File: config.mk
export PLATFORM = asap7
export DESIGN_NAME = seg_scan_ctrl
export DESIGN_NICKNAME = d
export VERILOG_FILES = /design/src/rtl/seg_scan_ctrl.sv
export SDC_FILE = /design/constraint.sdc
export NUM_CORES = 1
export LEC_CHECK = 0
export BUFFER_PORTS_ARGS = -buffer_cell BUFx2_ASAP7_75t_R
export CAP_MARGIN = 20
export CORE_MARGIN = 1.2
export CORE_UTILIZATION = 45
export CORNER = WC
export CTS_CLUSTER_SIZE = 14
export DETAILED_ROUTE_END_ITERATION = 10
export PLACE_DENSITY = 0.75
export SETUP_SLACK_MARGIN = 15.0
export SLEW_MARGIN = 10
export SYNTH_ARGS = -nofsm -noshare
export SYNTH_HDL_FRONTEND = slang
export SYNTH_SLANG_ARGS = --single-unit
File: constraint.sdc
# times in ps, capacitances in fF
create_clock -name clk -period 1070 [get_ports clk]
set_input_delay 0 -clock clk [delete_from_list [all_inputs] [get_ports clk]]
set_output_delay 0 -clock clk [all_outputs]
set_load 5 [all_outputs]
File: src/rtl/seg_scan_ctrl.sv
// rtl/seg_scan_ctrl.sv - multiplexed seven-segment scan controller with frame-synchronous digit update
//
// Ports:
//   clk        rising-edge clock
//   rst        synchronous active-high reset
//   load       single-cycle strobe capturing digits_in into the pending register
//   digits_in  NUM_DIGITS BCD nibbles, nibble i at [4i+3:4i], top nibble most significant
//   digit_en   per-digit enable, 0 forces that digit dark
//   blank_lz   1 enables leading-zero blanking (digit 0 is never blanked)
//   encoded    nibble for the downstream cathode decoder, 4'hF when dark
//   anode      active-low one-hot digit select, all ones when dark
//   frame_done one-cycle pulse in the first cycle of each new scan
module seg_scan_ctrl #(
    parameter int NUM_DIGITS   = 8,
    parameter int REFRESH_DIV  = 100000,
    parameter int BLANK_CYCLES = 1000
) (
    input  logic                      clk,
    input  logic                      rst,
    input  logic                      load,
    input  logic [4*NUM_DIGITS-1:0]   digits_in,
    input  logic [NUM_DIGITS-1:0]     digit_en,
    input  logic                      blank_lz,
    output logic [3:0]                encoded,
    output logic [NUM_DIGITS-1:0]     anode,
    output logic                      frame_done
);

    localparam int CW = $clog2(REFRESH_DIV);
    localparam int IW = $clog2(NUM_DIGITS);
    localparam logic [CW-1:0] LAST_CNT  = CW'(REFRESH_DIV - 1);
    localparam logic [CW-1:0] BLANK_END = CW'(BLANK_CYCLES);
    localparam logic [IW-1:0] LAST_IDX  = IW'(NUM_DIGITS - 1);

    typedef enum logic {
        BLANK = 1'b0,
        SHOW  = 1'b1
    } phase_t;

    logic [CW-1:0]           div_cnt;
    logic [IW-1:0]           idx;
    phase_t                  phase;
    logic [4*NUM_DIGITS-1:0] active;
    logic [4*NUM_DIGITS-1:0] pending;
    logic                    pending_valid;

    logic          slot_wrap;
    logic          frame_wrap;
    logic [CW-1:0] next_cnt;

    assign slot_wrap  = (div_cnt == LAST_CNT);
    assign frame_wrap = slot_wrap && (idx == LAST_IDX);
    assign next_cnt   = slot_wrap ? '0 : div_cnt + 1'b1;

    always_ff @(posedge clk) begin
        if (rst) begin
            div_cnt       <= '0;
            idx           <= '0;
            phase         <= BLANK;
            active        <= '0;
            pending       <= '0;
            pending_valid <= 1'b0;
            frame_done    <= 1'b0;
        end else begin
            div_cnt    <= next_cnt;
            // Phase is derived from the counter value it will sit beside,
            // so the registered phase always agrees with div_cnt.
            phase      <= (next_cnt < BLANK_END) ? BLANK : SHOW;
            frame_done <= frame_wrap;
            if (slot_wrap) begin
                idx <= (idx == LAST_IDX) ? '0 : idx + 1'b1;
            end
            // The active register only changes at a frame boundary so a
            // frame never mixes two loaded values.
            if (frame_wrap && pending_valid) begin
                active        <= pending;
                pending_valid <= 1'b0;
            end
            // A load on the boundary edge still lands in pending; active has
            // already taken the previous pending contents above.
            if (load) begin
                pending       <= digits_in;
                pending_valid <= 1'b1;
            end
        end
    end

    // Leading-zero detection: the current digit is blanked when it and every
    // more significant nibble are zero.
    logic       upper_nonzero;
    logic       lz_blank;
    logic       lit;
    logic [3:0] cur_nib;

    always_comb begin
        upper_nonzero = 1'b0;
        for (int j = 0; j < NUM_DIGITS; j++) begin
            if ((IW'(j) >= idx) && (active[4*j +: 4] != 4'd0)) begin
                upper_nonzero = 1'b1;
            end
        end
        lz_blank = blank_lz && (idx != '0) && !upper_nonzero;
        cur_nib  = active[{idx, 2'b00} +: 4];
        lit      = (phase == SHOW) && digit_en[idx] && !lz_blank;
    end

    assign anode   = lit ? ~(NUM_DIGITS'(1) << idx) : '1;
    assign encoded = lit ? cur_nib : 4'hF;

endmodule

# == Yosys cells after proc, flatten, opt, wreduce, memory -nomap -nowiden ==
# Index checks and enable logic that the tools add are counted.
# op_classes
bitwise,1
n_addsub,2
muxes,17
eq_ne,2
shift,2
order_cmp,9
n_reduce_logical,25
# ops
cell,n
4-bit nonzero test,8
32-bit by 6-bit indexed part select with 4-bit output,1
17-bit by 1-bit adder with 17-bit output (second input constant),1
17-bit == test (second input constant),1
17-bit by 10-bit < comparator with 1-bit output (second input constant),1
17-bit 2-to-1 mux,1
1-bit logical AND,13
1-bit 2-to-1 mux,12
3-bit >= comparator (first input constant),3
8-bit 2-to-1 mux,1
8-bit NOT,1
1-bit by 3-bit left shift with 8-bit output (first input constant),1
1-bit by 3-bit >= comparator with 1-bit output (first input constant),2
2-bit by 3-bit >= comparator with 1-bit output (first input constant),2
3-bit by 4-bit < comparator with 1-bit output (second input constant),1
4-bit 2-to-1 mux,1
3-bit by 1-bit adder with 3-bit output (second input constant),1
1-bit binary-select mux with 3-bit select,1
3-bit == test (second input constant),1
3-bit 2-to-1 mux,1
3-bit nonzero test,1
1-bit zero test,2
2-bit nonzero test,1
# totals
elab_cells,65
regBits,87
in_bits,44
out_inout_bits,13

# == Logic depth before layout (Yosys ltp) ==
# Gate-level depths: netlist (run 1).
# depth
depth_word,15
ltp_mapped,10

# == Least setup slack after synthesis (run 1) ==
# Ideal clock, no wire load.
# synth_path
path_kind,reg2reg
start,register div_cnt[0]
end,register active[16]
synth_period_minus_slack_ps,562.6
setup_ps,27.3
t_arrival_ps,535.3
path_slack_ps,507.4
path_stages_with_launch,11
required_time_ps,1042.7
cell_sequence,DFFHQNx1 -> OR3x1 -> BUFx6f -> OR3x2 -> OR3x1 -> OR5x1 -> BUFx6f -> BUFx6f -> NAND2x1 -> OA211x2 -> BUFx3
# synth_via
elab_chain_cells,3
# synth_rtl
item,line,rtl
start: declaration,40,logic [CW-1:0] div_cnt;
start signal: assignment,65,div_cnt <= next_cnt;
17-bit == test,51,assign slot_wrap = (div_cnt == LAST_CNT);
1-bit logical AND,52,assign frame_wrap = slot_wrap && (idx == LAST_IDX);
1-bit logical AND,75,if (frame_wrap && pending_valid) begin
end signal: assignment,76,active <= pending;
end: declaration,43,logic [4*NUM_DIGITS-1:0] active;
# Every way passes these cells.
# A chain may end at the register's enable or synchronous reset.

# == Worst setup path after layout (run 1) ==
# layout_path
start,register idx[1]
end,output encoded[3]
# layout_via
elab_chain_cells,15
word_cells_on_any_way,33
classes_between,order compare: 7; shift: 1; mux: 11; reduce/logical: 14
# layout_rtl
item,line,rtl
start: declaration,41,logic [IW-1:0] idx;
start signal: assignment,71,idx <= (idx == LAST_IDX) ? '0 : idx + 1'b1;
1-bit by 3-bit >= comparator with 1-bit output,98,if ((IW'(j) >= idx) && (active[4*j +: 4] != 4'd0)) begin
1-bit logical AND,98,
1-bit 2-to-1 mux (8 in series),98,
1-bit zero test,102,lz_blank = blank_lz && (idx != '0) && !upper_nonzero;
1-bit logical AND,102,
1-bit zero test,104,lit = (phase == SHOW) && digit_en[idx] && !lz_blank;
1-bit logical AND,104,
4-bit 2-to-1 mux (*),108,assign encoded = lit ? cur_nib : 4'hF;
end: declaration,24,"output logic [3:0] encoded,"
# Mark *: on every way between the ends. The rest lies on a longest branch, timed or not. The select of a mux whose other input is x is not followed.

==> metrics.txt, run 1 <==
reg2reg end active[13]$_SDFFE_PP0P_; GP Congestion 0.553; Netlist cell types 27; CP max stage delay 189 ps; drt wl/cell 1.56 µm; Initial Util 45.8%; Layout fillers 785; via count 4,384; WP data required roughly 1100 ps; vias per std cell 6.32; Reg power frac 58.5%; Worst Skew 5.93 ps; Clock Sinks 87; Post-Syn Instances approximately 530; TritonCTS buffer count 9; CP endpoint kind output port; Critical-path top delay cell DFFHQNx2; Post-Syn Area roughly 65 µm²; M2 WL between 400 and 500 µm; Nets 646; Hold Vio Cnt, Final 0; Boundary Pins 57; Buf/Inv on CP 2; setup TNS 0 ps; Max Cap Viol 0; CP Cell Sequence INVx1, AOI21x1, OA211x2, OR3x1, OR3x1, OA22x2, BUFx2; clock-pin slew of the registers on the worst-case setup and hold paths 35 ps; share of post-route cells with drive strength above 1 49.2%; Slew headroom between 20% and 30%; PortBufs 56; Logic pwr share 11.3%; Worst Max-Slew Pin Slew 233 ps; clock share of power 30.2%; Die Span Y 14.4 µm; Fmax 1310 MHz; cell count after placement ~580; Hold Crit Class in2reg; Crit. Startpoint idx[1]$_SDFFE_PP0P_; Int Power 105 µW; M4 wire length 62 µm; R2R cell count 7; ys async rst share 0%; Top delay family on crit path buffers and inverters; Top FF cell, synth DFFHQNx1; setup violators final 0; vias in the first global route approximately 4,200; initial DRC count between 100 and 150; Critical Path Sink encoded[3]; Yosys reg bits 87; Crit Path Class reg2out; row count 44; unrepaired setup endpoints after global routing no; Post-CTS Resized 0; htree depth 3; sequential share of the synthesized area 38.9%; YS warnings 1; Die Footprint 209 µm²; first-pass GRT wire length 1800 µm; final wirelength between 1000 and 1500 µm; static leakage roughly 0.96 µW; R2R setup slack between 400 and 500 ps; routed length on M3 511 µm; Post-CTS Hold Buffers 74; Mean Syn Cell Area 0.124 µm²; outcome finished clean; Root Buffer BUFx4; Setup Buffers After CTS 0; Die X between 10 and 15 µm; Pwr Total 136 µW; router iterations before antenna repair 4; utilization after layout 51.6%; Hold Crit Depth 4; Switching Fraction 22.1%; insertion delay to the later sink of the worst-skew pair between 90 and 100 ps; Post-Syn Nets 571; GRT Total Usage 6.54%; fin cells roughly 700; ANT nets after route 0; number of antenna diodes 0; dpl hpwl 771 µm; Worst Path Arrival 761 ps; largest net degree at the start of global routing 68; Most Frequent Cell on Critical Path OR3x1; worst-path fanout max 39; Slew Viols, Final 0; Switching Power 30.0 µW; CP Launch Type register; FF-to-FF Start div_cnt[0]$_SDFF_PP0_; CP Depth 7; total gr overflow 0; Bufs on Longest Clock Path 2; core area approximately 140 µm²; CTS tree built; Final min period 761 ps; synthesis-to-finish area growth 12.6%; Power Dens Cells approximately 1800 mW/mm²; worst vdd ir 0.563 mV; DR DRC count 0; Final period util 71.1%
[registers in the layout (all words and copies together) (netlist names)]
signal,flops
idx,3
div_cnt,17
pending_valid,1
active,32
frame_done,1
phase,1
pending,32
[layer usage]
layer / share of wire (%) / track usage, %
M2: 42 / 14.7
M3: 47 / 12.2
M4: 5.7 / 1.94
M5: 4.7 / 3.22
M6: 0 / 0
M7: 0 / 0
[placed cells by master, fill, tap and decap left out]
master    count
INVx3         1
BUFx2       164
BUFx4f        3
AND4x1        6
AOI221x1      1
BUFx12        1
OR5x1         3
INVx1        51
DFFHQNx1     86
AND5x1        3
OR4x1         8
XNOR2x2       3
INVx2         1
BUFx10        1
AND2x2       10
NOR3x1        1
AND3x1       11
BUFx4         9
NOR2x1        6
OR2x2        14
NAND2x1      81
AO31x2        1
AO21x1       13
DFFHQNx2      1
OA211x2      76
XOR2x2        5
OR3x1        21
OA21x2        2
OR3x2         1
AOI21x1       3
OAI21x1      14
OA22x2        5
[power by group through the flow]
stage	sequential, µW	combinational, µW	clock (µW)
floorplan	82.3	9.86	0
global route	79.5	16.3	44.4
detailed placement	82.5	10.2	0
finish	79.5	15.4	41.0
CTS	79.5	13.8	41.9
global placement	82.4	10.2	0
[how the worst min path moves through the flow]
stage | start | end
3_5_place_dp | rst | div_cnt[7]$_SDFF_PP0_
4_1_cts | digits_in[8] | pending[8]$_SDFFE_PP0P_
6_report | digits_in[18] | pending[18]$_SDFFE_PP0P_
5_1_grt | digits_in[23] | pending[23]$_SDFFE_PP0P_
2_1_floorplan | rst | div_cnt[7]$_SDFF_PP0_
3_3_place_gp | rst | div_cnt[7]$_SDFF_PP0_
[layout make-up]
class                   count  area, µm²  share of cell area [%]
repair buffers            163       12.2                    16.6
flip-flops and latches     87       25.4                    34.5
inverters                  53       2.36                    3.21
well taps                  88       2.57                    3.49
clock buffers              15       1.49                    2.02
multi-input cells         288       29.5                    40.2
[per-stage QoR]
stage / area, µm² / hold slack (ps) / worst slack [ps]
2_1_floorplan: 65.3 / 32.1 / 507
3_3_place_gp: 64.2 / 39.7 / 434
3_5_place_dp: 64.2 / 40.4 / 420
4_1_cts: 71.1 / 0.0437 / 308
5_1_grt: 73.5 / -1.07 / 275
6_report: 73.5 / 5.94 / 309
[worst register-to-register path, stage delays in order, from the launching register on]
cell and delay (ps):
DFFHQNx1 103, OR3x1 89, OR3x2 85, OR3x1 63
OR5x1 83, BUFx2 99, NAND2x1 49, OA211x2 46
[cell usage after synthesis, types with 6 or more instances]
cell type / instances / share of area (%)
AND2x2: 10 / 1.3
OR2x2: 14 / 1.9
OA211x2: 76 / 14
AND3x1: 11 / 1.5
OAI21x1: 14 / 2.5
NAND2x1: 81 / 11
AO21x1: 13 / 1.7
AND4x1: 6 / 0.94
BUFx2: 61 / 6.8
OR4x1: 8 / 1.3
OR3x1: 21 / 2.8
INVx1: 53 / 3.6
NOR2x1: 6 / 0.80
DFFHQNx1: 87 / 39
BUFx3: 33 / 4.4
[logic make-up (layout without fill, tap and decap cells)]
kind of cell | Yosys count | after routing | synth area share [%]
AOI/OAI and AO/OA | 115 | 115 | 20.5
xor gates and xnor gates | 8 | 8 | 1.97
buffers and inverters | 152 | 231 | 15.9
DFF | 87 | 87 | 38.9
and+or+nand+nor | 165 | 165 | 22.8
Note: power is estimated with default switching activity, not from simulation.
==> run 2, diff against run 1 <==
Settings changed: PLACE_DENSITY 0.75 to 0.77.
Clock period 1070 ps to 690 ps, I/O delays scaled along.
==> run 2 against run 1 <==
  * Sequential share of layout area hardly changed
  * Worst hold slack better by 1.3 ps
  * Non-clock buffer count unchanged
  * Global-route usage fell by 0.064 points
  * Setup slack worse by 250 ps
  * Sequential cell count unchanged
  * Critical path depth is the same
  * Clock-buffer cell count decreased by 1
  * Register-to-register slack worse by 370 ps
  * Power is 61% higher
  * Wire length is 0.18% lower
  * Critical endpoint is now active[13]$_SDFFE_PP0P_
  * Highest routed layer unchanged
==> metrics.txt, run 2 (same netlist as run 1, synthesis figures left out) <==
outcome finished clean; Slew Viols, Final 0 (unchanged); htree depth 3 (unchanged); PortBufs 56 (unchanged); reg2reg end active[13]$_SDFFE_PP0P_; Hold Vio Cnt, Final 0 (unchanged); clock-pin slew of the registers on the worst-case setup and hold paths 38 ps (+2 ps); row count 44 (unchanged); Initial Util 45.8% (unchanged); Most Crowded Layer GR M2; Fmax 1580 MHz; Boundary Pins 57 (unchanged); GR Layer Usage M4 2.69% (+0.75 points); Root Buffer BUFx4; share of post-route cells with drive strength above 1 49.3% (+0.17 points); WP data required 762 ps (-308 ps); core area 142 µm² (unchanged); Worst Path Arrival 705 ps (-56 ps); Power Dens Cells 2970 mW/mm² (+61%); Worst Hold End pending[14]$_SDFFE_PP0P_; Hold Crit Class in2reg; CTS tree built; CP Launch Type register; drt wl/cell 1.56 µm (-0.18%); router iterations before antenna repair 4 (unchanged); GRT Total Usage 6.48% (-0.064 points); via count 4,493 (+2.5%); initial DRC count 172 (+35%); final worst slack 57.3 ps (-252 ps); worst-path fanout max 64 (+64%); CP max stage delay 103 ps (-86 ps); number of antenna diodes 0 (unchanged); Final min period 633 ps; Nets 646 (unchanged); Worst Max-Slew Pin Slew 234 ps (+0.278 ps); Worst Skew 6.94 ps (+1.01 ps); Clock Sinks 87 (unchanged); most common cell after layout, fill and taps aside BUFx2; largest net degree at the start of global routing 65 (-4.4%); static leakage 0.967 µW (+1.1%); GP Congestion 0.563 (+1.8%); Die Span Y 14.4 µm (unchanged); Most Frequent Cell on Critical Path OR3x1; ANT nets after route 0 (unchanged); M2 WL 448 µm (-2.6%); FF-to-FF Start div_cnt[0]$_SDFF_PP0_; Largest regs active: 32 flops, pending: 32 flops, div_cnt: 17 flops; R2R cell count 7 (unchanged); Slew headroom 27.0% (-0.087 points); total gr overflow 0 (unchanged); vias per std cell 6.47 (+2.5%); CP Cell Sequence OR3x1, OR3x2, OR3x1, OR5x1, BUFx5, NAND2x1, OA211x2; worst vdd ir 1.03 mV (+83%); Hold Crit Depth 4 (unchanged); setup violators final 0 (unchanged); CP endpoint kind register; insertion delay to the later sink of the worst-skew pair 95 ps (+2 ps); unrepaired setup endpoints after global routing no; synthesis-to-finish area growth 12.6% (about the same); vias in the first global route 4,246 (+1.7%); dpl hpwl 758 µm (-1.7%); GR M2 Demand/Resource 13.9% (-0.83 points); Hold Path Origin digits_in[14]; Bufs on Longest Clock Path 2 (unchanged); routed length on M3 508 µm (-0.59%); final wirelength 1080 µm (-0.18%); pre-CTS WS 87.9 ps (-332 ps); Die Footprint 209 µm² (unchanged); setup TNS 0 ps (unchanged); DR DRC count 0 (unchanged); GR Layer Usage M3 12.8% (+0.61 points); TritonCTS buffer count 9 (unchanged); R2R setup slack 57 ps (-373 ps); Final period util between 90 and 100%; Max Cap Viol 0 (unchanged); first-pass GRT wire length 1800 µm (unchanged); Setup Buffers After CTS 0 (unchanged); M4 wire length 86 µm (+39%); most frequent cells in the layout 163 x BUFx2, 86 x DFFHQNx1, 81 x NAND2x1; Critical-path top delay cell DFFHQNx1; Crit Path Class reg2reg; Die X 14.4 µm (unchanged)
-- run 2: cell count changes in the layout (fill, tap and decap cells not counted) --
| cell | previous run | this run |
|---|---|---|
| BUFx10 | 1 | 2 |
| BUFx12 | 1 | 0 |
| BUFx2 | 164 | 163 |
| BUFx4f | 3 | 2 |
| BUFx5 | 0 | 1 |
| INVx1 | 51 | 50 |
| INVx2 | 1 | 2 |
| INVx5 | 0 | 1 |
-- run 2: layout make-up --
type,count,area (µm²)
clock buffer,14,1.63
sequential,87,25.4
inverter,53,2.38
multi-input combinational,288,29.5
clock inverter,1,0.102
tap,88,2.57
timing repair buffer,163,11.9
fill,701,68.9
-- run 2: report_power, final --
part           total, µW  internal (µW)  switching [µW]
clock               71.8           33.8            37.9
combinational       23.5           14.4            8.45
sequential           123            120            2.42
-- run 2: critical path, delay by kind of cell, from the launching register on --
family,cells,cell delay (ps)
AOI/OAI and AO/OA,1,46
and+or+nand+nor,5,347
buffers and inverters,1,75
DFF,1,103
-- run 2: per-layer routing --
layer  vias to the layer above  part of all wire, %
M1                        1860                    -
M2                        2413                   41
M3                         192                   47
M4                          28                  7.9
M5                           0                  3.7
M6                           0                    0
M7                           -                    0
-- run 2: timing repair --
item                                    4_1_cts  5_1_grt
endpoints found under the hold margin        38       13
hold buffers                                 88       13
gates resized for setup                       0        1
endpoints found under the setup margin        0       12
-- run 2: through the flow --
stage,utilization (%),area (µm²),cells,hold slack (ps),power (µW)
after floorplan,-,65.3,527,32.1,142
after global placement,45.2,64.4,578,40.7,143
after detailed placement,45.2,64.4,578,41.8,143
after CTS,51.0,72.6,681,0.158,218
after global routing,51.6,73.5,694,0.623,224
final,51.6,73.5,694,7.20,218
-- run 2: worst max path at each step --
stage	start	to	slack [ps]	cells past startpoint
final	div_cnt[0]$_SDFF_PP0_	active[13]$_SDFFE_PP0P_	57	7
after global routing	idx[0]$_SDFFE_PP0P_	encoded[0]	36	7
after CTS	idx[0]$_SDFFE_PP0P_	encoded[1]	27	7
after detailed placement	div_cnt[0]$_SDFF_PP0_	active[21]$_SDFFE_PP0P_	88	7
after global placement	div_cnt[0]$_SDFF_PP0_	active[31]$_SDFFE_PP0P_	102	7
after floorplan	div_cnt[0]$_SDFF_PP0_	active[16]$_SDFFE_PP0P_	127	10
==> run 3, diff against run 2 <==
Settings changed: CORE_MARGIN 1.2 to not set, MAX_ROUTING_LAYER set to M5, RECOVER_POWER set to 25.
==> run 3 against run 2 <==
  * The run now ends with slew limit unresolved
  * Global-route usage rose by 2.2 points
  * First-iteration DRC count decreased by 35%
  * Maximum frequency shrank 2.9%
  * Register-to-register slack better by 6 ps
  * Setup slack lost 19 ps
  * Cell count is 0.29% lower
  * Clock power grew 5.3%
  * Wire length is 2.9% lower
  * Power increased by 1.5%
  * Final area about the same
  * Critical path type is now reg2out
  * Critical endpoint is now encoded[3]
  * Largest cell class unchanged
==> metrics.txt, run 3 (same netlist as run 1, synthesis figures left out) <==
outcome complete, but fails checks; failing checks slew limit; Largest regs active: 32 flops, pending: 32 flops, div_cnt: 17 flops; insertion delay to the later sink of the worst-skew pair 95 ps (about the same); clock-pin slew of the registers on the worst-case setup and hold paths 41 ps (+3 ps); GRT Total Usage 8.65% (+2.2 points); FF/Latch Area 25.4 µm² (unchanged); Setup Buffers After CTS 0 (unchanged); pre-CTS WS 89.8 ps (+1.89 ps); router iterations before antenna repair 4 (unchanged); row count 44 (unchanged); worst-path fanout max 25 (-61%); htree depth 3 (unchanged); CP Launch Type register; Worst Path Arrival 652 ps (-53 ps); Die Footprint 197 µm² (-5.5%); most common cell after layout, fill and taps aside BUFx2; Die X 14.0 µm (-2.8%); final worst slack 38.5 ps (-18.9 ps); Power Dens Cells 3010 mW/mm² (+1.6%); via count 4,438 (-1.2%); Clock Sinks 87 (unchanged); unrepaired setup endpoints after global routing no; Hold Vio Cnt, Final 0 (unchanged); PortBufs 56 (unchanged); Die Span Y 14.0 µm (-2.8%); Hold Crit Class in2reg; Root Buffer BUFx4; Worst Max-Slew Pin Slew 441 ps (+207 ps); number of antenna diodes 0 (unchanged); setup TNS 0 ps (unchanged); Max Cap Viol 0 (unchanged); core area 142 µm² (unchanged); Final min period 652 ps (+18.9 ps); most frequent cells in the layout 159 x BUFx2, 86 x DFFHQNx1, 81 x NAND2x1; final wirelength 1050 µm (-2.9%); Initial Util 45.8% (unchanged); final hold slack 3.71 ps (-3.49 ps); footprint of the multi-input gates 29.5 µm² (unchanged); M2 WL 431 µm (-3.8%); Nets 643 (-0.46%); M4 wire length 68 µm (-21%); vias per std cell 6.41 (-0.94%); synthesis-to-finish area growth 12.5% (about the same); Boundary Pins 57 (unchanged); Bufs on Longest Clock Path 2 (unchanged); WP data required 690 ps (-72 ps); initial DRC count 111 (-35%); largest net degree at the start of global routing 65 (unchanged); Slew headroom -37.7% (-65 points); setup violators final 0 (unchanged); drt wl/cell 1.52 µm (-2.6%); DR DRC count 0 (unchanged); vias in the first global route 4,044 (-4.8%); Layout fillers 705 (+0.57%); worst vdd ir 0.904 mV (-12%); Worst Skew 7.59 ps (+0.644 ps); CP endpoint kind output port; total gr overflow 0 (unchanged); share of post-route cells with drive strength above 1 49.0% (-0.33 points); dpl hpwl 742 µm (-2.0%); Pwr Total 221 µW (+1.5%); first-pass GRT wire length 1730 µm (-4.2%); Fmax 1530 MHz (-2.9%); GP Congestion 0.650 (+15%); TritonCTS buffer count 9 (unchanged); static leakage 0.963 µW (-0.43%); Crit Path Class reg2out; Final period util 94.4% (+2.7 points); CTS tree built; ANT nets after route 0 (unchanged); routed length on M3 506 µm (-0.39%); Slew Viols, Final 55 (+55)
-- run 3: cell types whose count changed in the layout (fill, tap and decap cells not counted), sizes merged --
cell  before  now
INV       54   56
BUF      177  173
-- run 3: per-stage QoR --
| stage | area, µm² | instances | utilization, % |
|---|---|---|---|
| 4_1_cts | 72.0 | 672 | 50.6 |
| 5_1_grt | 73.5 | 692 | 51.6 |
| 6_report | 73.5 | 692 | 51.6 |
| 2_1_floorplan | 65.3 | 527 | - |
| 3_5_place_dp | 64.4 | 578 | 45.2 |
| 3_3_place_gp | 64.4 | 578 | 45.2 |
-- run 3: layout make-up --
| class | count | share of cell area (%) |
|---|---|---|
| Sequential cell | 87 | 34.6 |
| Timing Repair Buffer | 160 | 15.9 |
| Multi-Input combinational cell | 288 | 40.2 |
| Clock inverter | 3 | 0.337 |
| Inverter | 53 | 3.22 |
| Tap cell | 88 | 3.49 |
| Clock buffer | 13 | 2.24 |
-- run 3: path summary, 6_finish.rpt --
kind | slack (ps) | to | start | cells past startpoint
max | 38 | encoded[3] | idx[1]$_SDFFE_PP0P_ | 7
min | 4 | div_cnt[7]$_SDFF_PP0_ | rst | 5
max reg2reg | 64 | active[4]$_SDFFE_PP0P_ | div_cnt[0]$_SDFF_PP0_ | 7
min reg2reg | 98 | div_cnt[2]$_SDFF_PP0_ | div_cnt[2]$_SDFF_PP0_ | 2
-- run 3: critical path, cell delays in order (launching register included) --
cell and delay [ps]:
DFFHQNx2 159, NAND2x1 53, OA21x2 49, OA211x2 55
OR3x1 53, OR3x1 77, OA22x2 59, BUFx2 44
-- run 3: what timing repair did --
action | CTS | global route
endpoints found under the setup margin | 3 | 0
hold buffers | 78 | 20
resized for setup | 1 | 0
hold endpoints to repair | 38 | 20
-- run 3: layer usage --
metal,share of wire (%),up-vias,global-route usage [%]
M2,41,2338,14.7
M5,4.5,0,3.32
M4,6.5,42,1.44
M1,-,1855,-
M3,48,203,13.1
M6,0,0,-
M7,0,-,-
-- run 3: report_power, final --
part / switching (µW) / internal (µW) / total (µW) / leakage [µW]
registers: 2.38 / 120 / 123 / 0.231
clock network: 39.2 / 36.3 / 75.6 / 0.0334
logic: 8.20 / 14.1 / 23.0 / 0.699
